This run uses the IHP SG13G2 PDK with a modified .lib file. The gates' delay, capacitance and power values were changed, so the results differ from those of the original IHP SG13G2. The other PDK files (.lef, .gds, wire RC) are unchanged.

===== src/rtl/etroc_link_pkg.sv =====
// Shared definitions for the ETROC link synchronisation logic:
// FSM state encodings, lock-condition bit positions and the lock-condition helper.
package etroc_link_pkg;

   localparam int STATE_W = 3;

   localparam logic [2:0] ST_IDLE      = 3'd0;
   localparam logic [2:0] ST_RESYNC    = 3'd1;
   localparam logic [2:0] ST_WAIT_LOCK = 3'd2;
   localparam logic [2:0] ST_LOCKED    = 3'd3;
   localparam logic [2:0] ST_FAIL      = 3'd4;

   // Bit positions of the lock-condition inputs when packed into one vector
   localparam int LC_ALIGNED      = 0;
   localparam int LC_TRIG_SYNCHED = 1;
   localparam int LC_TRIG_ERROR   = 2;
   localparam int LC_CONSISTENT   = 3;
   localparam int LC_W            = 4;

   // Link is considered lockable when aligned, trigger synchronised and error free,
   // optionally also requiring the data/trigger word offsets to agree
   function automatic logic lockCondFn(input logic [LC_W-1:0] lcBits, input logic consistReq);
      return lcBits[LC_ALIGNED] & lcBits[LC_TRIG_SYNCHED] & ~lcBits[LC_TRIG_ERROR]
             & (lcBits[LC_CONSISTENT] | ~consistReq);
   endfunction

endpackage


===== src/rtl/sat_counter.sv =====
// Saturating up-counter with synchronous clear; clear has priority over increment.
module sat_counter #(
   parameter int WIDTH = 8
) (
   input  logic             clk40,
   input  logic             reset,
   input  logic             inc,
   input  logic             clr,
   output logic [WIDTH-1:0] q
);

   logic [WIDTH-1:0] count_r;

   // Count up on inc, hold at all-ones, clear wins over increment
   always_ff @(posedge clk40 or negedge reset) begin
      if (!reset) begin
         count_r <= {WIDTH{1'b0}};
      end else if (clr) begin
         count_r <= {WIDTH{1'b0}};
      end else if (inc && (count_r != {WIDTH{1'b1}})) begin
         count_r <= count_r + {{(WIDTH-1){1'b0}}, 1'b1};
      end else begin
         count_r <= count_r;
      end
   end

   assign q = count_r;

endmodule


===== src/rtl/link_sync_ctrl.sv =====
// Link (re)synchronisation sequencer for one dataExtract channel.
// Pulses the resync outputs, waits for a stable lock, watches the data error
// rate in a sliding window and re-locks with a bounded number of retries.
module link_sync_ctrl
   import etroc_link_pkg::*;
#(
   parameter int RESYNC_PULSE = 4,
   parameter int LOCK_HOLD    = 16,
   parameter int LOCK_TIMEOUT = 4096,
   parameter int ERR_WINDOW   = 1024,
   parameter int ERR_THRESH   = 8,
   parameter int MAX_RETRY    = 15,
   parameter bit CONSIST_REQ  = 1'b1
) (
   input  logic               clk40,
   input  logic               reset,
   input  logic               enableAutoSync,
   input  logic               clrError,
   input  logic               forceResync,
   input  logic               aligned,
   input  logic               dataError,
   input  logic               dataValid,
   input  logic               trigSynched,
   input  logic               trigError,
   input  logic               linkConsistent,
   output logic               resyncData,
   output logic               resyncTrig,
   output logic               linkLocked,
   output logic               linkFail,
   output logic [STATE_W-1:0] state,
   output logic [7:0]         retryCount,
   output logic [15:0]        dataErrCount
);

   localparam logic [7:0]  PULSE_LAST = 8'(RESYNC_PULSE - 1);
   localparam logic [7:0]  HOLD_LAST  = 8'(LOCK_HOLD - 1);
   localparam logic [15:0] TO_LAST    = 16'(LOCK_TIMEOUT - 1);
   localparam logic [15:0] WIN_LAST   = 16'(ERR_WINDOW - 1);

   logic [STATE_W-1:0] state_r, stateNext_s, relockState_s;
   logic [7:0]  pulseCnt_r, holdCnt_r;
   logic [15:0] timeoutCnt_r, winCnt_r, winErr_r, winErrNext_s;
   logic        resyncData_r, resyncTrig_r, linkLocked_r, linkFail_r;
   logic        lockCond_s, errStrobe_s, lockHit_s, timeoutHit_s, retryFull_s;
   logic        winWrap_s, lockLoss_s, retryInc_s, retryClr_s, dataErrInc_s;
   logic [7:0]  retryCount_s;

   assign lockCond_s    = lockCondFn({linkConsistent, trigError, trigSynched, aligned}, CONSIST_REQ);
   assign errStrobe_s   = dataValid & dataError;
   assign lockHit_s     = (state_r == ST_WAIT_LOCK) & lockCond_s & (holdCnt_r == HOLD_LAST);
   assign timeoutHit_s  = (state_r == ST_WAIT_LOCK) & (timeoutCnt_r == TO_LAST);
   assign retryFull_s   = ({1'b0, retryCount_s} + 9'd1) >= 9'(MAX_RETRY);
   assign winWrap_s     = (winCnt_r == WIN_LAST);
   // An error on the wrap cycle is the first error of the new window
   assign winErrNext_s  = winWrap_s ? {15'd0, errStrobe_s} : (winErr_r + {15'd0, errStrobe_s});
   assign lockLoss_s    = (winErrNext_s >= 16'(ERR_THRESH)) | ~aligned | trigError;
   assign relockState_s = enableAutoSync ? ST_RESYNC : ST_IDLE;
   assign dataErrInc_s  = errStrobe_s & (state_r != ST_RESYNC);

   // Next-state and retry-counter control; forceResync overrides every other transition
   always_comb begin
      stateNext_s = ST_IDLE;
      retryInc_s  = 1'b0;
      retryClr_s  = 1'b0;
      if (forceResync) begin
         stateNext_s = ST_RESYNC;
         retryClr_s  = (state_r == ST_FAIL);
      end else begin
         case (state_r)
            ST_IDLE: begin
               if (enableAutoSync) stateNext_s = ST_RESYNC;
               else                stateNext_s = ST_IDLE;
            end
            ST_RESYNC: begin
               if (pulseCnt_r == PULSE_LAST) stateNext_s = ST_WAIT_LOCK;
               else                          stateNext_s = ST_RESYNC;
            end
            ST_WAIT_LOCK: begin
               if (lockHit_s) begin
                  stateNext_s = ST_LOCKED;
                  retryClr_s  = 1'b1;
               end else if (timeoutHit_s) begin
                  retryInc_s  = 1'b1;
                  stateNext_s = retryFull_s ? ST_FAIL : relockState_s;
               end else begin
                  stateNext_s = ST_WAIT_LOCK;
               end
            end
            ST_LOCKED: begin
               if (lockLoss_s) stateNext_s = relockState_s;
               else            stateNext_s = ST_LOCKED;
            end
            ST_FAIL: begin
               if (clrError) begin
                  stateNext_s = ST_IDLE;
                  retryClr_s  = 1'b1;
               end else begin
                  stateNext_s = ST_FAIL;
               end
            end
            default: stateNext_s = ST_IDLE;
         endcase
      end
   end

   // State register
   always_ff @(posedge clk40 or negedge reset) begin
      if (!reset) state_r <= ST_IDLE;
      else        state_r <= stateNext_s;
   end

   // Resync pulse length; a forced restart begins the pulse count again
   always_ff @(posedge clk40 or negedge reset) begin
      if (!reset)                                      pulseCnt_r <= 8'd0;
      else if ((state_r == ST_RESYNC) && !forceResync) pulseCnt_r <= pulseCnt_r + 8'd1;
      else                                             pulseCnt_r <= 8'd0;
   end

   // Lock hold and timeout counters, only live while staying in WAIT_LOCK
   always_ff @(posedge clk40 or negedge reset) begin
      if (!reset) begin
         holdCnt_r    <= 8'd0;
         timeoutCnt_r <= 16'd0;
      end else if ((state_r == ST_WAIT_LOCK) && (stateNext_s == ST_WAIT_LOCK)) begin
         holdCnt_r    <= lockCond_s ? (holdCnt_r + 8'd1) : 8'd0;
         timeoutCnt_r <= timeoutCnt_r + 16'd1;
      end else begin
         holdCnt_r    <= 8'd0;
         timeoutCnt_r <= 16'd0;
      end
   end

   // Error-rate window, only live while staying in LOCKED
   always_ff @(posedge clk40 or negedge reset) begin
      if (!reset) begin
         winCnt_r <= 16'd0;
         winErr_r <= 16'd0;
      end else if ((state_r == ST_LOCKED) && (stateNext_s == ST_LOCKED)) begin
         winCnt_r <= winWrap_s ? 16'd0 : (winCnt_r + 16'd1);
         winErr_r <= winErrNext_s;
      end else begin
         winCnt_r <= 16'd0;
         winErr_r <= 16'd0;
      end
   end

   // Registered status outputs decoded from the current state
   always_ff @(posedge clk40 or negedge reset) begin
      if (!reset) begin
         resyncData_r <= 1'b0;
         resyncTrig_r <= 1'b0;
         linkLocked_r <= 1'b0;
         linkFail_r   <= 1'b0;
      end else begin
         resyncData_r <= (state_r == ST_RESYNC);
         resyncTrig_r <= (state_r == ST_RESYNC);
         linkLocked_r <= (state_r == ST_LOCKED);
         linkFail_r   <= (state_r == ST_FAIL);
      end
   end

   sat_counter #(.WIDTH(8)) uRetryCnt (
      .clk40 (clk40),
      .reset (reset),
      .inc   (retryInc_s),
      .clr   (retryClr_s),
      .q     (retryCount_s)
   );

   sat_counter #(.WIDTH(16)) uDataErrCnt (
      .clk40 (clk40),
      .reset (reset),
      .inc   (dataErrInc_s),
      .clr   (clrError),
      .q     (dataErrCount)
   );

   assign resyncData = resyncData_r;
   assign resyncTrig = resyncTrig_r;
   assign linkLocked = linkLocked_r;
   assign linkFail   = linkFail_r;
   assign state      = state_r;
   assign retryCount = retryCount_s;

endmodule


===== config.mk =====
export PLATFORM = ihp-sg13g2
export DESIGN_NAME = link_sync_ctrl
export DESIGN_NICKNAME = d
export VERILOG_FILES = /design/src/rtl/etroc_link_pkg.sv /design/src/rtl/sat_counter.sv /design/src/rtl/link_sync_ctrl.sv
export SDC_FILE = /design/constraint.sdc
export NUM_CORES = 1
export LEC_CHECK = 0
export ABC_AREA = 1
export BUFFER_PORTS_ARGS = -buffer_cell sg13g2_buf_2
export CAP_MARGIN = 20
export CORE_ASPECT_RATIO = 1.4
export CORE_MARGIN = 22
export CORE_UTILIZATION = 62
export CTS_CLUSTER_SIZE = 6
export DETAILED_ROUTE_END_ITERATION = 7
export LIB_FILES = /design/modified/sg13g2_stdcell_typ_1p20V_25C.lib
export PLACE_DENSITY = 0.87
export SETUP_SLACK_MARGIN = 0.05
export SLEW_MARGIN = 0
export SYNTH_ARGS = -nofsm -noshare
export SYNTH_HDL_FRONTEND = slang
export SYNTH_SLANG_ARGS = --single-unit

===== constraint.sdc =====
create_clock -name clk40 -period 2.9 [get_ports clk40]
set_input_delay 0.58 -clock clk40 [delete_from_list [all_inputs] [get_ports clk40]]
set_output_delay 0.58 -clock clk40 [all_outputs]
set_load 0.02 [all_outputs]

===== ihp-sg13g2_excerpts/config.mk =====
# Some lines of ihp-sg13g2/config.mk
# The design's config.mk overrides what is set with ?=.
export DONT_USE_CELLS += \
sg13g2_lgcp_1 \
sg13g2_sighold \
sg13g2_slgcp_1 \
sg13g2_dfrbp_2
export IO_PLACER_V ?= Metal2
export IO_PLACER_H ?= Metal3
export MIN_ROUTING_LAYER    ?= Metal2
export MAX_ROUTING_LAYER    ?= Metal5

===== ihp-sg13g2_excerpts/tech.lef =====
# Some lines of ihp-sg13g2/lef/sg13g2_tech.lef
LAYER Metal1
  TYPE ROUTING ;
  DIRECTION HORIZONTAL ;
  PITCH 0.42 ;
  WIDTH 0.16 ;
END Metal1
LAYER Metal2
  TYPE ROUTING ;
  DIRECTION VERTICAL ;
  PITCH 0.48 ;
  WIDTH 0.20 ;
END Metal2
LAYER Metal3
  TYPE ROUTING ;
  DIRECTION HORIZONTAL ;
  PITCH 0.42 ;
  WIDTH 0.20 ;
END Metal3
LAYER Metal4
  TYPE ROUTING ;
  DIRECTION VERTICAL ;
  PITCH 0.48 ;
  WIDTH 0.20 ;
END Metal4
LAYER Metal5
  TYPE ROUTING ;
  DIRECTION HORIZONTAL ;
  PITCH 0.42 ;
  WIDTH 0.20 ;
END Metal5
# Some lines of ihp-sg13g2/lef/sg13g2_stdcell.lef
SITE CoreSite
  CLASS CORE ;
  SIZE 0.48 BY 3.78 ;
END CoreSite

===== ihp-sg13g2_excerpts/setRC.tcl =====
# Some lines of ihp-sg13g2/setRC.tcl
# kohm/um and pF/um, for estimates until the routed wires are extracted.
set_layer_rc -layer Metal2 -resistance 2.53519E-03 -capacitance 1.69121E-04
set_layer_rc -layer Metal3 -resistance 1.54329E-03 -capacitance 1.82832E-04
set_layer_rc -layer Metal4 -resistance 6.31424E-04 -capacitance 1.66454E-04
set_layer_rc -layer Metal5 -resistance 6.84051E-04 -capacitance 8.57431E-05
set_wire_rc -signal -resistance 2.07259E-03 -capacitance 1.73072E-04
set_wire_rc -clock -resistance 2.48603E-03 -capacitance 1.44812E-04

===== ihp-sg13g2_excerpts/modified/cells.lib =====
/* modified .lib (not the original values) */
/* Excerpt of the modified library that the flow read. It holds, for a selection of cell families,
   the type with the most total area after synthesis of the first run. It also covers part of the
   worst setup path after synthesis of the first run. Delay tables are given for some arcs of that
   path, cut to the rows and columns near its slews and loads. The other tables are samples, cut to
   their first index points. Other cells, attributes and tables are omitted. */
/* /design/modified/sg13g2_stdcell_typ_1p20V_25C.lib (modified) */
library (sg13g2_stdcell_typ_1p20V_25C) {
  delay_model : table_lookup;
  capacitive_load_unit (1,pf);
  leakage_power_unit : "1pW";
  time_unit : "1ns";
  voltage_unit : "1V";
  nom_voltage : 1.2;
  power_lut_template (POWER_7x7ds1) {
    variable_1 : input_transition_time;
    variable_2 : total_output_net_capacitance;
  }
  lu_table_template (TIMING_DELAY_7x7ds1) {
    variable_1 : input_net_transition;
    variable_2 : total_output_net_capacitance;
  }
  power_lut_template (passive_POWER_7x1ds1) {
    variable_1 : input_transition_time;
  }
  cell (sg13g2_a21oi_1) {
    area : 9.072;
    cell_leakage_power : 141.951;
    pin (Y) {
      direction : "output";
      function : "!((A1*A2)+B1)";
      timing () {
        related_pin : "A1";
        timing_sense : negative_unate;
        timing_type : combinational;
        cell_rise (TIMING_DELAY_7x7ds1) {
          index_1 ("0.0186, 0.0966, 0.174");
          index_2 ("0.001, 0.0234, 0.039");
          values ( \
            "0.041281, 0.157259, 0.236488", \
            "0.0639301, 0.185823, 0.265425", \
            "0.0763282, 0.209838, 0.290453" \
          );
        }
      }
    }
    pin (A1) {
      direction : "input";
      capacitance : 0.00313448;
    }
    pin (A2) {
      direction : "input";
      capacitance : 0.00317147;
    }
    pin (B1) {
      direction : "input";
      capacitance : 0.00299342;
    }
  }
  cell (sg13g2_and2_1) {
    area : 9.072;
    cell_leakage_power : 177.517;
    pin (X) {
      direction : "output";
      function : "(A*B)";
      timing () {
        related_pin : "A";
        timing_sense : positive_unate;
        timing_type : combinational;
        cell_rise (TIMING_DELAY_7x7ds1) {
          index_1 ("0.0186, 0.0966, 0.174");
          index_2 ("0.001, 0.0234");
          values ( \
            "0.0550269, 0.112118", \
            "0.0817444, 0.139643", \
            "0.0992771, 0.157862" \
          );
        }
      }
    }
    pin (A) {
      direction : "input";
      capacitance : 0.00193235;
    }
    pin (B) {
      direction : "input";
      capacitance : 0.00192745;
    }
  }
  cell (sg13g2_buf_1) {
    area : 7.2576;
    cell_leakage_power : 115.833;
    pin (X) {
      direction : "output";
      function : "A";
    }
    pin (A) {
      direction : "input";
      capacitance : 0.00226339;
    }
  }
  cell (sg13g2_buf_8) {
    area : 23.5872;
    pin (X) {
      direction : "output";
      function : "A";
      timing () {
        related_pin : "A";
        timing_sense : positive_unate;
        timing_type : combinational;
        cell_fall (TIMING_DELAY_7x7ds1) {
          index_1 ("0.0186, 0.0966, 0.174");
          index_2 ("0.001, 0.1872");
          values ( \
            "0.0661928, 0.135013", \
            "0.105208, 0.175299", \
            "0.131184, 0.203547" \
          );
        }
      }
    }
    pin (A) {
      direction : "input";
      capacitance : 0.00856578;
    }
  }
  cell (sg13g2_dfrbpq_1) {
    area : 48.9888;
    cell_leakage_power : 510.516;
    pin (Q) {
      direction : "output";
      function : "IQ";
      timing () {
        related_pin : "CLK";
        timing_sense : non_unate;
        timing_type : rising_edge;
        cell_rise (TIMING_DELAY_7x7ds1) {
          index_1 ("0.0186, 0.0966");
          index_2 ("0.0234, 0.039");
          values ( \
            "0.268083, 0.320495", \
            "0.314239, 0.366792" \
          );
        }
      }
    }
    pin (CLK) {
      direction : "input";
      capacitance : 0.00268659;
      internal_power () {
        rise_power (passive_POWER_7x1ds1) {
          index_1 ("0.0186, 0.0966, 0.174");
          values ( \
            "0.0128143, 0.0123662, 0.0123968" \
          );
        }
      }
    }
    pin (D) {
      direction : "input";
      capacitance : 0.00137703;
    }
    pin (RESET_B) {
      direction : "input";
      capacitance : 0.00493406;
    }
    ff (IQ,IQN) {
      clear : "RESET_B'";
      clocked_on : "CLK";
      next_state : "D";
    }
  }
  cell (sg13g2_inv_1) {
    area : 5.4432;
    cell_leakage_power : 44.1022;
    pin (Y) {
      direction : "output";
      function : "!(A)";
      timing () {
        related_pin : "A";
        timing_sense : negative_unate;
        timing_type : combinational;
        cell_rise (TIMING_DELAY_7x7ds1) {
          index_1 ("0.0186, 0.0966");
          index_2 ("0.001, 0.0234, 0.039");
          values ( \
            "0.0292019, 0.120554, 0.181955", \
            "0.0565634, 0.180878, 0.244726" \
          );
        }
      }
    }
    pin (A) {
      direction : "input";
      capacitance : 0.00312552;
    }
  }
  cell (sg13g2_nand2_1) {
    area : 7.2576;
    cell_leakage_power : 61.7467;
    pin (Y) {
      direction : "output";
      function : "!(A*B)";
      timing () {
        related_pin : "A";
        timing_sense : negative_unate;
        timing_type : combinational;
        cell_rise (TIMING_DELAY_7x7ds1) {
          index_1 ("0.0186, 0.0966");
          index_2 ("0.001, 0.0234");
          values ( \
            "0.0184016, 0.0703568", \
            "0.0354015, 0.104906" \
          );
        }
        cell_fall (TIMING_DELAY_7x7ds1) {
          index_1 ("0.0186, 0.0966");
          index_2 ("0.001, 0.0234");
          values ( \
            "0.0244209, 0.100555", \
            "0.0428743, 0.134135" \
          );
        }
      }
      internal_power () {
        related_pin : "B";
        rise_power (POWER_7x7ds1) {
          index_1 ("0.0186, 0.0966, 0.174");
          index_2 ("0.001, 0.0234");
          values ( \
            "0.00164961, 0.00177438", \
            "0.0015206, 0.00165926", \
            "0.00161898, 0.00160711" \
          );
        }
      }
    }
    pin (A) {
      direction : "input";
      capacitance : 0.00317452;
    }
    pin (B) {
      direction : "input";
      capacitance : 0.00327593;
    }
  }
  cell (sg13g2_nand3_1) {
    area : 9.072;
    pin (Y) {
      direction : "output";
      function : "!(A*B*C)";
      timing () {
        related_pin : "C";
        timing_sense : negative_unate;
        timing_type : combinational;
        cell_fall (TIMING_DELAY_7x7ds1) {
          index_1 ("0.174, 0.3294");
          index_2 ("0.001, 0.0234, 0.039");
          values ( \
            "0.0809101, 0.202648, 0.279322", \
            "0.0998317, 0.239297, 0.320388" \
          );
        }
      }
    }
    pin (A) {
      direction : "input";
      capacitance : 0.00316775;
    }
    pin (B) {
      direction : "input";
      capacitance : 0.00331044;
    }
    pin (C) {
      direction : "input";
      capacitance : 0.00327709;
    }
  }
  cell (sg13g2_nand4_1) {
    area : 10.8864;
    pin (Y) {
      direction : "output";
      function : "!(A*B*C*D)";
      timing () {
        related_pin : "A";
        timing_sense : negative_unate;
        timing_type : combinational;
        cell_fall (TIMING_DELAY_7x7ds1) {
          index_1 ("0.0186, 0.0966, 0.174, 0.3294");
          index_2 ("0.001, 0.0234, 0.039");
          values ( \
            "0.0462852, 0.19133, 0.290559", \
            "0.0674599, 0.218296, 0.317897", \
            "0.0823794, 0.245223, 0.345451", \
            "0.103733, 0.293887, 0.399102" \
          );
        }
      }
    }
    pin (A) {
      direction : "input";
      capacitance : 0.00315813;
    }
    pin (B) {
      direction : "input";
      capacitance : 0.00331137;
    }
    pin (C) {
      direction : "input";
      capacitance : 0.00333198;
    }
    pin (D) {
      direction : "input";
      capacitance : 0.00329927;
    }
  }
  cell (sg13g2_nor2_1) {
    area : 7.2576;
    cell_leakage_power : 83.7527;
    pin (Y) {
      direction : "output";
      function : "!(A+B)";
      internal_power () {
        related_pin : "B";
        rise_power (POWER_7x7ds1) {
          index_1 ("0.0186, 0.0966");
          index_2 ("0.001, 0.0234, 0.039");
          values ( \
            "0.00240467, 0.00285444, 0.00285714", \
            "0.00231487, 0.00258177, 0.00262" \
          );
        }
      }
    }
    pin (A) {
      direction : "input";
      capacitance : 0.00291905;
    }
    pin (B) {
      direction : "input";
      capacitance : 0.0028023;
    }
  }
  cell (sg13g2_nor2b_2) {
    area : 12.7008;
    pin (Y) {
      direction : "output";
      function : "!(A+!B_N)";
      timing () {
        related_pin : "A";
        timing_sense : negative_unate;
        timing_type : combinational;
        cell_rise (TIMING_DELAY_7x7ds1) {
          index_1 ("0.0186, 0.0966, 0.174");
          index_2 ("0.001, 0.0468");
          values ( \
            "0.0344085, 0.186948", \
            "0.0574619, 0.226512", \
            "0.0691076, 0.264121" \
          );
        }
      }
    }
    pin (A) {
      direction : "input";
      capacitance : 0.00544478;
    }
    pin (B_N) {
      direction : "input";
      capacitance : 0.00257325;
    }
  }
  cell (sg13g2_o21ai_1) {
    area : 9.072;
    cell_leakage_power : 131.706;
    pin (Y) {
      direction : "output";
      function : "!((A1+A2)*B1)";
      timing () {
        related_pin : "A1";
        timing_sense : negative_unate;
        timing_type : combinational;
        cell_rise (TIMING_DELAY_7x7ds1) {
          index_1 ("0.0186, 0.0966, 0.174");
          index_2 ("0.001, 0.0234, 0.039");
          values ( \
            "0.0594889, 0.199028, 0.294576", \
            "0.08486, 0.227868, 0.323668", \
            "0.101357, 0.252551, 0.348701" \
          );
        }
      }
    }
    pin (A1) {
      direction : "input";
      capacitance : 0.00357384;
    }
    pin (A2) {
      direction : "input";
      capacitance : 0.00354104;
    }
    pin (B1) {
      direction : "input";
      capacitance : 0.00340221;
    }
  }
  cell (sg13g2_xnor2_1) {
    area : 14.5152;
    cell_leakage_power : 138.285;
    pin (Y) {
      direction : "output";
      function : "!(A^B)";
      timing () {
        related_pin : "A";
        timing_sense : non_unate;
        timing_type : combinational;
        cell_rise (TIMING_DELAY_7x7ds1) {
          index_1 ("0.0186, 0.0966, 0.174");
          index_2 ("0.001, 0.0234");
          values ( \
            "0.0625555, 0.214377", \
            "0.0942285, 0.25137", \
            "0.113904, 0.283322" \
          );
        }
      }
    }
    pin (A) {
      direction : "input";
      capacitance : 0.00612775;
    }
    pin (B) {
      direction : "input";
      capacitance : 0.00554626;
    }
  }
}

(results with the modified .lib)
=== Cells and area after synthesis of the first run, for the excerpt's cell types ===
{| class="wikitable"
|+ Instances and area
! cell !! count !! total area (µm²)
|-
| dfrbpq_1 || 81 || 3968.1
|-
| nor2_1 || 80 || 580.6
|-
| nand2_1 || 72 || 522.5
|-
| xnor2_1 || 25 || 362.9
|-
| inv_1 || 50 || 272.2
|-
| nand3_1 || 28 || 254.0
|-
| nand4_1 || 19 || 206.8
|-
| o21ai_1 || 20 || 181.4
|-
| a21oi_1 || 10 || 90.7
|-
| nor2b_2 || 7 || 88.9
|-
| and2_1 || 7 || 63.5
|-
| buf_1 || 8 || 58.1
|-
| buf_8 || 1 || 23.6
|-
| types not in the excerpt (16) || 65 || 723.9
|-
| all cells || 473 || 7397.3
|}

=== Cell delays on the worst setup path before layout of the first run ===
OpenSTA, ideal clock, no wires.

* Path kind: flip-flop to flip-flop
* Launch clock arrival: 0.0000 ns

{| class="wikitable"
|+ Arc by arc
! cell !! timing arc !! edge in and out !! input slew (ns) !! fanout !! output load (pF) !! arc delay (ns)
|-
| dfrbpq_1 || CLK->Q || rise->rise || 0.0000 || 6 || 0.0357 || 0.2984
|-
| nand3_1 || C->Y || rise->fall || 0.1844 || 3 || 0.0110 || 0.1370
|-
| nor3_2 || C->Y || fall->rise || 0.1070 || 3 || 0.0129 || 0.1426
|-
| nand2_2 || A->Y || rise->fall || 0.1421 || 2 || 0.0084 || 0.0627
|-
| nor2b_2 || A->Y || fall->rise || 0.0468 || 3 || 0.0129 || 0.0839
|-
| nand2_2 || A->Y || rise->fall || 0.0837 || 2 || 0.0084 || 0.0520
|-
| nor2b_2 || A->Y || fall->rise || 0.0441 || 4 || 0.0130 || 0.0835
|-
| nand4_1 || A->Y || rise->fall || 0.0840 || 2 || 0.0084 || 0.1133
|-
| nor2b_2 || A->Y || fall->rise || 0.1156 || 5 || 0.0150 || 0.1138
|-
| nand4_1 || A->Y || rise->fall || 0.1044 || 2 || 0.0092 || 0.1244
|-
| nand2_2 || A->Y || fall->rise || 0.1230 || 7 || 0.0262 || 0.0780
|-
| nand2_2 || A->Y || rise->fall || 0.0644 || 5 || 0.0209 || 0.0722
|-
| buf_8 || A->X || fall->fall || 0.0735 || 10 || 0.0313 || 0.1050
|-
| nand2_1 || A->Y || fall->rise || 0.0304 || 1 || 0.0032 || 0.0264
|-
| nand2_1 || A->Y || rise->fall || 0.0263 || 1 || 0.0014 || 0.0276
|}

* Arrival: 1.5207 ns
* Required time: 2.7580 ns
* Slack: 1.2373 ns

(results with the modified .lib)
==> flow_metrics.tcl, run 1 <==
set metrics [dict create \
    status "finished with violations" \
    failed_checks "max-fanout violations" \
    die_area_um2 23600 \
    r2r_start "state[1]$_DFF_PN0_" \
    place_inst 524 \
    worst_pin_slew_ns 0.352 \
    layout_commonest_cell "dfrbpq_1" \
    maxCapViolations 0 \
    clkLatencyLatePin_ns 0.36 \
    taps 0 \
    fin_total_pwr_mw 2.65 \
    fp.coreArea_um2 11800 \
    mostFrequentLayoutCells "dfrbpq_1 (81), nor2_1 (80), nand2_1 (72)" \
    peakVddDrop_mv 3.65 \
    drv_fanout 1 \
    antenna_found_initial 0 \
    numCtsBuffers 17 \
    yosysSeqAreaShare 0.536 \
    synth_nets 484 \
    fin_nets 554 \
    r2r-end "winCnt_r[6]$_DFF_PN0_" \
    hold_viol_final 0 \
    avgRoutedWirePerCell_um 21.5 \
    cts_tree "done" \
    cts_resized 0 \
    track_usage 0.0732 \
    worstPathMaxFanout 8 \
    ant_nets 0 \
    cts_hold_buf 0 \
    initial_utilization 0.625 \
    grt_start_max_net_pins 17 \
    vias 3286 \
    max_freq_mhz 514 \
    critPathCapture "winCnt_r[6]$_DFF_PN0_" \
    drt_iter0_markers 162 \
    clk_pin_slew_ns 0.04 \
    crit_path_end_kind "flip-flop" \
    drive_gt1_frac 0.162 \
    reg2reg_depth 11 \
    netlist_area_um2 7400 \
    htreeDepth 4 \
    drt_wl_total_um 12000 \
    grt_setup_unrepaired "no" \
    port-buffer-count 41 \
    first_pass_iters 4 \
    crit_type "flip-flop to flip-flop" \
    ys_ff_latch 81 \
    p_leak_nw 222 \
    io_pins 42 \
    cts_root_buf "buf_4" \
    arrival_ns 2.14 \
    hpwl_um 8950 \
    syn_inst 473 \
    yosysWarningCount 1 \
    place.gp.congestion 0.505 \
    period_needed_ns 1.95 \
    rows 34 \
    syn2layout_area_growth_pct 12.5 \
    hold_class "flip-flop to flip-flop" \
    postSynthAreaPerCell_um2 15.6 \
    fin_setup_tns_ns 0 \
    post-route-util 0.703 \
    required_ns 3.10 \
    grt_pass1_vias 3211 \
    ys_types 29 \
    crit_start "state[1]$_DFF_PN0_" \
    rrSetupSlack_ns 0.95 \
    grt_overflow_total 0 \
    antenna_cells 0 \
    clockBufferDepth 2 \
    min_delay_path_depth 1 \
    die_h_um 173 \
    route.detailed.drc 0 \
    viasPerCell 5.91 \
    cts_setup_buffers 0 \
    grt_pass1_wl_um 19600 \
    cellPowerDensity_nw_per_um2 319 \
    start_kind "flip-flop" \
    fin_crit_sh 0.671 \
    setup_violations 0 \
    skew_ns 0.00599 \
    max-slew-margin-rel 0.860 \
    die-width_um 136 \
    layout.cells.non_filler 556 \
    maxSlewViolCount 0 \
    numClockSinks 81 \
]
state kept, by name, summed over array words and instances (netlist names):
register	count
timeoutCnt_r	16
holdCnt_r	8
linkLocked	1
winCnt_r	16
state	3
pulseCnt_r	8
linkFail	1
winErr_r	3
uRetryCnt.q	8
uDataErrCnt.q	16
resyncTrig	1
metrics by stage:
step | setup WS, ns | hold slack, ns | area [um^2]
final | 0.954 | 0.330 | 8320
after global routing | 0.750 | 0.355 | 8320
after CTS | 1.00 | 0.329 | 8320
after detailed placement | 1.00 | 0.320 | 7790
after global placement | 1.05 | 0.315 | 7790
after floorplan | 1.24 | 0.301 | 7400
routing by layer:
metal	up-vias	GRT usage	routed length, um
Metal1	1735	-	-
Metal4	0	0	357
Metal5	-	0	0
Metal2	1467	0.200	6830
Metal3	84	0.103	4780
area by class of cell:
class | count | area, um^2
clock buffer | 32 | 528
multi-input combinational | 328 | 3010
fill | 547 | 3520
timing repair buffer | 65 | 546
sequential | 81 | 3970
inverter | 50 | 272
how the worst min path moves through the flow:
stage / start / endpoint / slack [ns]
floorplan: pulseCnt_r[0]$_DFF_PN0_ / pulseCnt_r[0]$_DFF_PN0_ / 0.30
global placement: pulseCnt_r[0]$_DFF_PN0_ / pulseCnt_r[0]$_DFF_PN0_ / 0.31
detailed placement: pulseCnt_r[0]$_DFF_PN0_ / pulseCnt_r[0]$_DFF_PN0_ / 0.32
CTS: pulseCnt_r[0]$_DFF_PN0_ / pulseCnt_r[0]$_DFF_PN0_ / 0.33
global route: winCnt_r[15]$_DFF_PN0_ / winCnt_r[15]$_DFF_PN0_ / 0.35
finish: pulseCnt_r[0]$_DFF_PN0_ / pulseCnt_r[0]$_DFF_PN0_ / 0.33
where the power goes:
group          switching, mW  total, mW  internal, mW
sequential           0.00739       1.76          1.75
clock                  0.290      0.815         0.525
combinational         0.0544     0.0779        0.0234
total                  0.352       2.65          2.30
critical path: stages (launching register included):
cell and delay (ns):
dfrbpq_1 0.28, inv_1 0.12, nor3_1 0.25, inv_1 0.14
nor4_1 0.26, nand3_1 0.13, nand4_1 0.07, nand2_1 0.05
a21oi_2 0.10, nand2b_1 0.12, buf_1 0.17, nor2_1 0.10
Yosys cell counts (all sizes together):
cell type / count / area share
a21o: 1 / 0.0017
xor2: 11 / 0.022
nor4: 2 / 0.0029
nand3: 28 / 0.034
nor2: 83 / 0.083
nand3b: 2 / 0.0034
xnor2: 25 / 0.049
and2: 7 / 0.0086
a21oi: 11 / 0.014
dfrbpq: 81 / 0.54
nand2b: 7 / 0.0086
buf: 14 / 0.020
o21ai: 20 / 0.025
a221oi: 1 / 0.0020
nor3: 16 / 0.021
inv: 50 / 0.037
nor2b: 16 / 0.023
a22oi: 1 / 0.0015
nand2: 77 / 0.078
and3: 1 / 0.0017
nand4: 19 / 0.028
cell families (layout without fill, tap and decap cells):
group,Yosys count,after routing,synth area share
compound gates,34,34,0.0439
xor+xnor,36,36,0.0706
buf+inv,64,147,0.0569
flops,81,81,0.536
simple gates,258,258,0.292
(Power assumes the default switching activity.)
==> run 2, diff against run 1 <==
--- a/config.mk
+++ b/config.mk
@@ -10,11 +10,11 @@
 export CAP_MARGIN = 20
 export CORE_ASPECT_RATIO = 1.4
 export CORE_MARGIN = 22
-export CORE_UTILIZATION = 62
+export CORE_UTILIZATION = 52
 export CTS_CLUSTER_SIZE = 6
 export DETAILED_ROUTE_END_ITERATION = 7
 export LIB_FILES = /design/modified/sg13g2_stdcell_typ_1p20V_25C.lib
-export PLACE_DENSITY = 0.87
+export PLACE_DENSITY = 0.77
 export SETUP_SLACK_MARGIN = 0.05
 export SLEW_MARGIN = 0
 export SYNTH_ARGS = -nofsm -noshare
==> constraint.sdc (replaced) <==
create_clock -name clk40 -period 1.7 [get_ports clk40]
set_input_delay 0.34 -clock clk40 [delete_from_list [all_inputs] [get_ports clk40]]
set_output_delay 0.34 -clock clk40 [all_outputs]
set_load 0.02 [all_outputs]
(results with the modified .lib)
==> run 2 against run 1 <==
- the run still ends with max-fanout violations unresolved
- hold slack lost 0.082 ns
- worst setup slack worse by 0.87 ns
- clock skew barely moved
- core utilization fell by 2.6 points
- critical path depth is the same
- sequential share of layout area shrank 5.7 points
- sequential cell count unchanged
- highest routed layer unchanged
- via count grew 6.7%
- non-clock buffer count up 61
==> flow_metrics.tcl, run 2 (same netlist as run 1, synthesis figures left out) <==
set metrics [dict create \
    status "finished with violations" \
    failed_checks "max-fanout violations" \
    path_buf_inv 3 \
    vias 3505 \
    setup_violations 0 \
    hold_start "clrError" \
    peakVddDrop_mv 4.61 \
    die-width_um 145 \
    numCtsBuffers 17 \
    placed_area_um2 8030 \
    skew_ns 0.00582 \
    fin_crit_sh 0.949 \
    r2r_start "state[1]$_DFF_PN0_" \
    arrival_ns 1.77 \
    whs_endpoint "uDataErrCnt.q[15]$_DFFE_PN0P_" \
    required_ns 1.86 \
    cp_top_family "simple AND/OR/NAND/NOR gates" \
    grt_pass1_wl_um 20700 \
    clkLatencyLatePin_ns 0.31 \
    pre_cts_ws_ns 0.00868 \
    setup_slack_ns 0.0872 \
    drt_wl_total_um 13300 \
    first_pass_iters 6 \
    crit_type "flip-flop to flip-flop" \
    max-slew-margin-rel 0.892 \
    grt_start_max_net_pins 17 \
    p_leak_nw 293 \
    reg2reg_depth 11 \
    cts_hold_buf 0 \
    start_kind "flip-flop" \
    cts_tree "done" \
    post-route-util 0.677 \
    max_stage_delay_ns 0.22 \
    cts_root_buf "buf_8" \
    drive_gt1_frac 0.266 \
    taps 0 \
    drv_fanout 1 \
    r2r-end "holdCnt_r[5]$_DFF_PN0_" \
    mostFrequentLayoutCells "dfrbpq_1 (73), buf_1 (66), buf_2 (65)" \
    grt-busiest-layer "Metal2" \
    worst_path_most_repeated_cell "inv_1" \
    drt_iter0_markers 199 \
    antenna_found_initial 0 \
    htreeDepth 4 \
    fin_setup_tns_ns 0 \
    clockBufferDepth 2 \
    fp.coreArea_um2 14000 \
    grt_use_metal4 0.00159 \
    grtUsagemetal3 0.0960 \
    worstPathMaxFanout 8 \
    io_pins 42 \
    rows 37 \
    route.detailed.drc 0 \
    max_freq_mhz 620 \
    die_area_um2 26800 \
    grt_setup_unrepaired "yes" \
    initial_utilization 0.527 \
    grt_pass1_vias 3425 \
    avgRoutedWirePerCell_um 21.5 \
    grt_use_metal2 0.187 \
    port-buffer-count 41 \
    clk_pin_slew_ns 0.03 \
    cellPowerDensity_nw_per_um2 569 \
    syn2layout_area_growth_pct 28.4 \
    numClockSinks 81 \
    fin_nets 615 \
    viasPerCell 5.68 \
    place.gp.congestion 0.536 \
    hpwl_um 9310 \
    min_delay_path_depth 2 \
    hold_class "input pin to flip-flop" \
    cp_slowest_cell "dfrbpq_1" \
    maxCapViolations 0 \
    rrSetupSlack_ns 0.09 \
    period_needed_ns 1.61 \
    track_usage 0.0680 \
    post-route-cell-area_um2 9490 \
    maxSlewViolCount 0 \
    antenna_cells 0 \
    worst_pin_slew_ns 0.272 \
    crit_path_end_kind "flip-flop" \
    hold_viol_final 0 \
    ant_nets 0 \
    die_h_um 185 \
    layout_commonest_cell "dfrbpq_1" \
    crit_chain "inv_1 > nor3_1 > inv_1 > nor4_2 > nand3_1 > nand4_1 > nand2_1 > a21oi_2 > nand3b_1 > buf_8 > nor2_1" \
    grt_overflow_total 0 \
]
-- run 2: changes by cell type in the layout (fill, tap and decap cells not counted), sizes merged --
cell	before	now
buf	97	158
-- run 2: report_power, final --
part / total, mW / internal [mW] / switching [mW]
sequential: 3.01 / 3.00 / 0.0100
clock: 2.24 / 1.61 / 0.629
combinational: 0.156 / 0.0533 / 0.102
-- run 2: area by class of cell --
| cell class | instances | area [um^2] |
|---|---|---|
| inverters | 50 | 272 |
| clock buffers | 32 | 885 |
| flip-flops and latches | 81 | 3980 |
| multi-input cells | 328 | 3200 |
| repair buffers | 126 | 1160 |
| fillers | 653 | 4540 |
-- run 2: metal layers --
layer,vias up,wire [um]
Metal2,1569,7740
Metal4,0,356
Metal3,76,5170
Metal1,1860,-
Metal5,-,0
-- run 2: worst max-delay path by stage --
| stage | start | end | slack (ns) | cells past startpoint |
|---|---|---|---|---|
| global placement | timeoutCnt_r[0]$_DFF_PN0_ | uRetryCnt.q[0]$_DFFE_PN0P_ | 0.09 | 13 |
| finish | state[1]$_DFF_PN0_ | holdCnt_r[5]$_DFF_PN0_ | 0.09 | 11 |
| global route | uDataErrCnt.q[2]$_DFFE_PN0P_ | uDataErrCnt.q[12]$_DFFE_PN0P_ | -0.07 | 14 |
| detailed placement | state[0]$_DFF_PN0_ | timeoutCnt_r[7]$_DFF_PN0_ | 0.009 | 9 |
| CTS | timeoutCnt_r[0]$_DFF_PN0_ | winCnt_r[6]$_DFF_PN0_ | 0.05 | 13 |
| floorplan | uDataErrCnt.q[1]$_DFFE_PN0P_ | uDataErrCnt.q[11]$_DFFE_PN0P_ | 0.05 | 14 |
-- run 2: timing repair --
item                       in CTS  in global routing
pin swaps                       1                 14
setup buffers                  13                 25
setup endpoints to repair      51                 68
resized for setup               2                 69
-- run 2: stage by stage --
| stage | hold slack [ns] | cells | total power, mW |
|---|---|---|---|
| 2_1_floorplan | 0.301 | 473 | 3.10 |
| 3_3_place_gp | 0.314 | 548 | 3.17 |
| 3_5_place_dp | 0.318 | 548 | 3.18 |
| 4_1_cts | 0.239 | 593 | 5.42 |
| 5_1_grt | 0.245 | 617 | 5.52 |
| 6_report | 0.247 | 617 | 5.40 |
==> run 3, diff against run 2 <==
--- a/config.mk
+++ b/config.mk
@@ -10,11 +10,11 @@
 export CAP_MARGIN = 20
 export CORE_ASPECT_RATIO = 1.4
 export CORE_MARGIN = 22
-export CORE_UTILIZATION = 52
+export CORE_UTILIZATION = 62
 export CTS_CLUSTER_SIZE = 6
 export DETAILED_ROUTE_END_ITERATION = 7
 export LIB_FILES = /design/modified/sg13g2_stdcell_typ_1p20V_25C.lib
-export PLACE_DENSITY = 0.77
+export PLACE_DENSITY = 0.87
 export SETUP_SLACK_MARGIN = 0.05
 export SLEW_MARGIN = 0
 export SYNTH_ARGS = -nofsm -noshare
==> constraint.sdc (replaced) <==
create_clock -name clk40 -period 1.92 [get_ports clk40]
set_input_delay 0.384 -clock clk40 [delete_from_list [all_inputs] [get_ports clk40]]
set_output_delay 0.384 -clock clk40 [all_outputs]
set_load 0.02 [all_outputs]
(results with the modified .lib)
==> run 3 against run 2 <==
- the flow still finishes with violations (max-fanout violations)
- critical path depth unchanged
- register-to-register slack better by 0.08 ns
- sequential share of layout area up 4.8 points
- largest power group unchanged
==> flow_metrics.tcl, run 3 (same netlist as run 1, synthesis figures left out) <==
set metrics [dict create \
    antenna_cells 0 \
    avgRoutedWirePerCell_um 20.9 \
    cts_tree "done" \
    combPwrFrac 0.030 \
    numClockSinks 81 \
    fin_setup_tns_ns 0 \
    worstPathMaxFanout 5 \
    clkLatencyLatePin_ns 0.35 \
    worst_pin_slew_ns 0.337 \
    io_pins 42 \
    rows 34 \
    intPower_mw 3.48 \
    clk_pin_slew_ns 0.04 \
    status "finished with violations" \
    numCtsBuffers 17 \
    start_kind "flip-flop" \
    place_inst 529 \
    grt_pass1_wl_um 19600 \
    min_delay_path_depth 2 \
    vias 3325 \
    grt_start_max_net_pins 17 \
    hold_class "input pin to flip-flop" \
    switching_power_mw 0.536 \
    grt_pass1_vias 3304 \
    drt_iter0_markers 151 \
    initial_utilization 0.625 \
    die_h_um 173 \
    htreeDepth 4 \
    maxSlewViolCount 0 \
    rrSetupSlack_ns 0.17 \
    die-width_um 136 \
    peakVddDrop_mv 4.38 \
    cts_root_buf "buf_4" \
    fin_nets 573 \
    setup_violations 0 \
    place.gp.congestion 0.498 \
    hold_viol_final 0 \
    first_pass_iters 4 \
    port-buffer-count 41 \
    route.detailed.drc 0 \
    crit_type "flip-flop to flip-flop" \
    nFillCells 525 \
    seq_area_um2 3970 \
    post-route-util 0.718 \
    taps 0 \
    die_area_um2 23600 \
    max_freq_mhz 570 \
    switching_share 0.134 \
    max-slew-margin-rel 0.865 \
    cellPowerDensity_nw_per_um2 472 \
    setup_slack_ns 0.165 \
    grt_setup_unrepaired "yes" \
    required_ns 2.12 \
    fin_crit_sh 0.914 \
    period_needed_ns 1.75 \
    viasPerCell 5.78 \
    reg2reg_depth 11 \
    ant_nets 0 \
    pre_cts_ws_ns 0.0757 \
    layout.cells.non_filler 575 \
    drt_wl_total_um 12000 \
    drive_gt1_frac 0.176 \
    skew_ns 0.00614 \
    track_usage 0.0727 \
    p_leak_nw 217 \
    crit_path_end_kind "flip-flop" \
    maxCapViolations 0 \
    p_seq_frac 0.662 \
    failed_checks "max-fanout violations" \
    drv_fanout 1 \
    mostFrequentLayoutCells "nor2_1 (79), dfrbpq_1 (79), nand2_1 (72)" \
    arrival_ns 1.95 \
    multi_input_area_um2 3020 \
    syn2layout_area_growth_pct 14.9 \
    fp.coreArea_um2 11800 \
    antenna_found_initial 0 \
    clockPowerShare 0.308 \
    clockBufferDepth 2 \
    holdWs_ns 0.248 \
    grt_overflow_total 0 \
    hpwl_um 9110 \
]
-- run 3: final timing paths --
kind	startpoint	endpoint
max in group asynchronous	reset	pulseCnt_r[5]$_DFF_PN0_
min reg2reg	pulseCnt_r[0]$_DFF_PN0_	pulseCnt_r[0]$_DFF_PN0_
max reg2reg	winCnt_r[0]$_DFF_PN0_	timeoutCnt_r[14]$_DFF_PN0_
max	winCnt_r[0]$_DFF_PN0_	timeoutCnt_r[14]$_DFF_PN0_
min	forceResync	state[1]$_DFF_PN0_
min in group asynchronous	reset	winCnt_r[8]$_DFF_PN0_
-- run 3: area by class of cell --
class / instances / share of cell area
Multi-Input combinational cell: 328 / 0.356
Clock buffer: 32 / 0.0621
Sequential cell: 81 / 0.467
Inverter: 50 / 0.0320
Timing Repair Buffer: 84 / 0.0832
-- run 3: critical path, stage by stage (launching register included) --
cell,delay [ns]
dfrbpq_1,0.27
nand3_1,0.13
nor2_2,0.12
nand4_1,0.17
nor2b_2,0.13
nand4_1,0.16
nand2_1,0.08
a21oi_1,0.08
a21oi_2,0.11
nand2b_1,0.12
buf_1,0.15
nor2_1,0.08
-- run 3: power by group through the flow --
stage	logic, mW	clock network [mW]	registers (mW)
after detailed placement	0.120	0	2.69
after floorplan	0.0538	0	2.69
final	0.122	1.24	2.66
after global routing	0.134	1.33	2.66
after global placement	0.117	0	2.69
after CTS	0.121	1.25	2.66
-- run 3: what timing repair did --
action | CTS | global route
resized for setup | 1 | 8
setup endpoints to repair | 6 | 58
pin swaps | 0 | 5
hold buffers | 0 | 0
setup buffers | 0 | 14
cloned | 0 | 0
-- run 3: per-stage QoR --
| stage | total power, mW | area [um^2] |
|---|---|---|
| global placement | 2.80 | 7840 |
| floorplan | 2.75 | 7400 |
| global route | 4.12 | 8500 |
| CTS | 4.03 | 8370 |
| finish | 4.01 | 8500 |
| detailed placement | 2.81 | 7840 |
-- run 3: metal layers --
metal,vias to the layer above,wire length [um],GRT usage
Metal5,-,14,0
Metal4,2,359,0.000973
Metal3,76,4880,0.104
Metal2,1474,6780,0.195
Metal1,1773,-,-
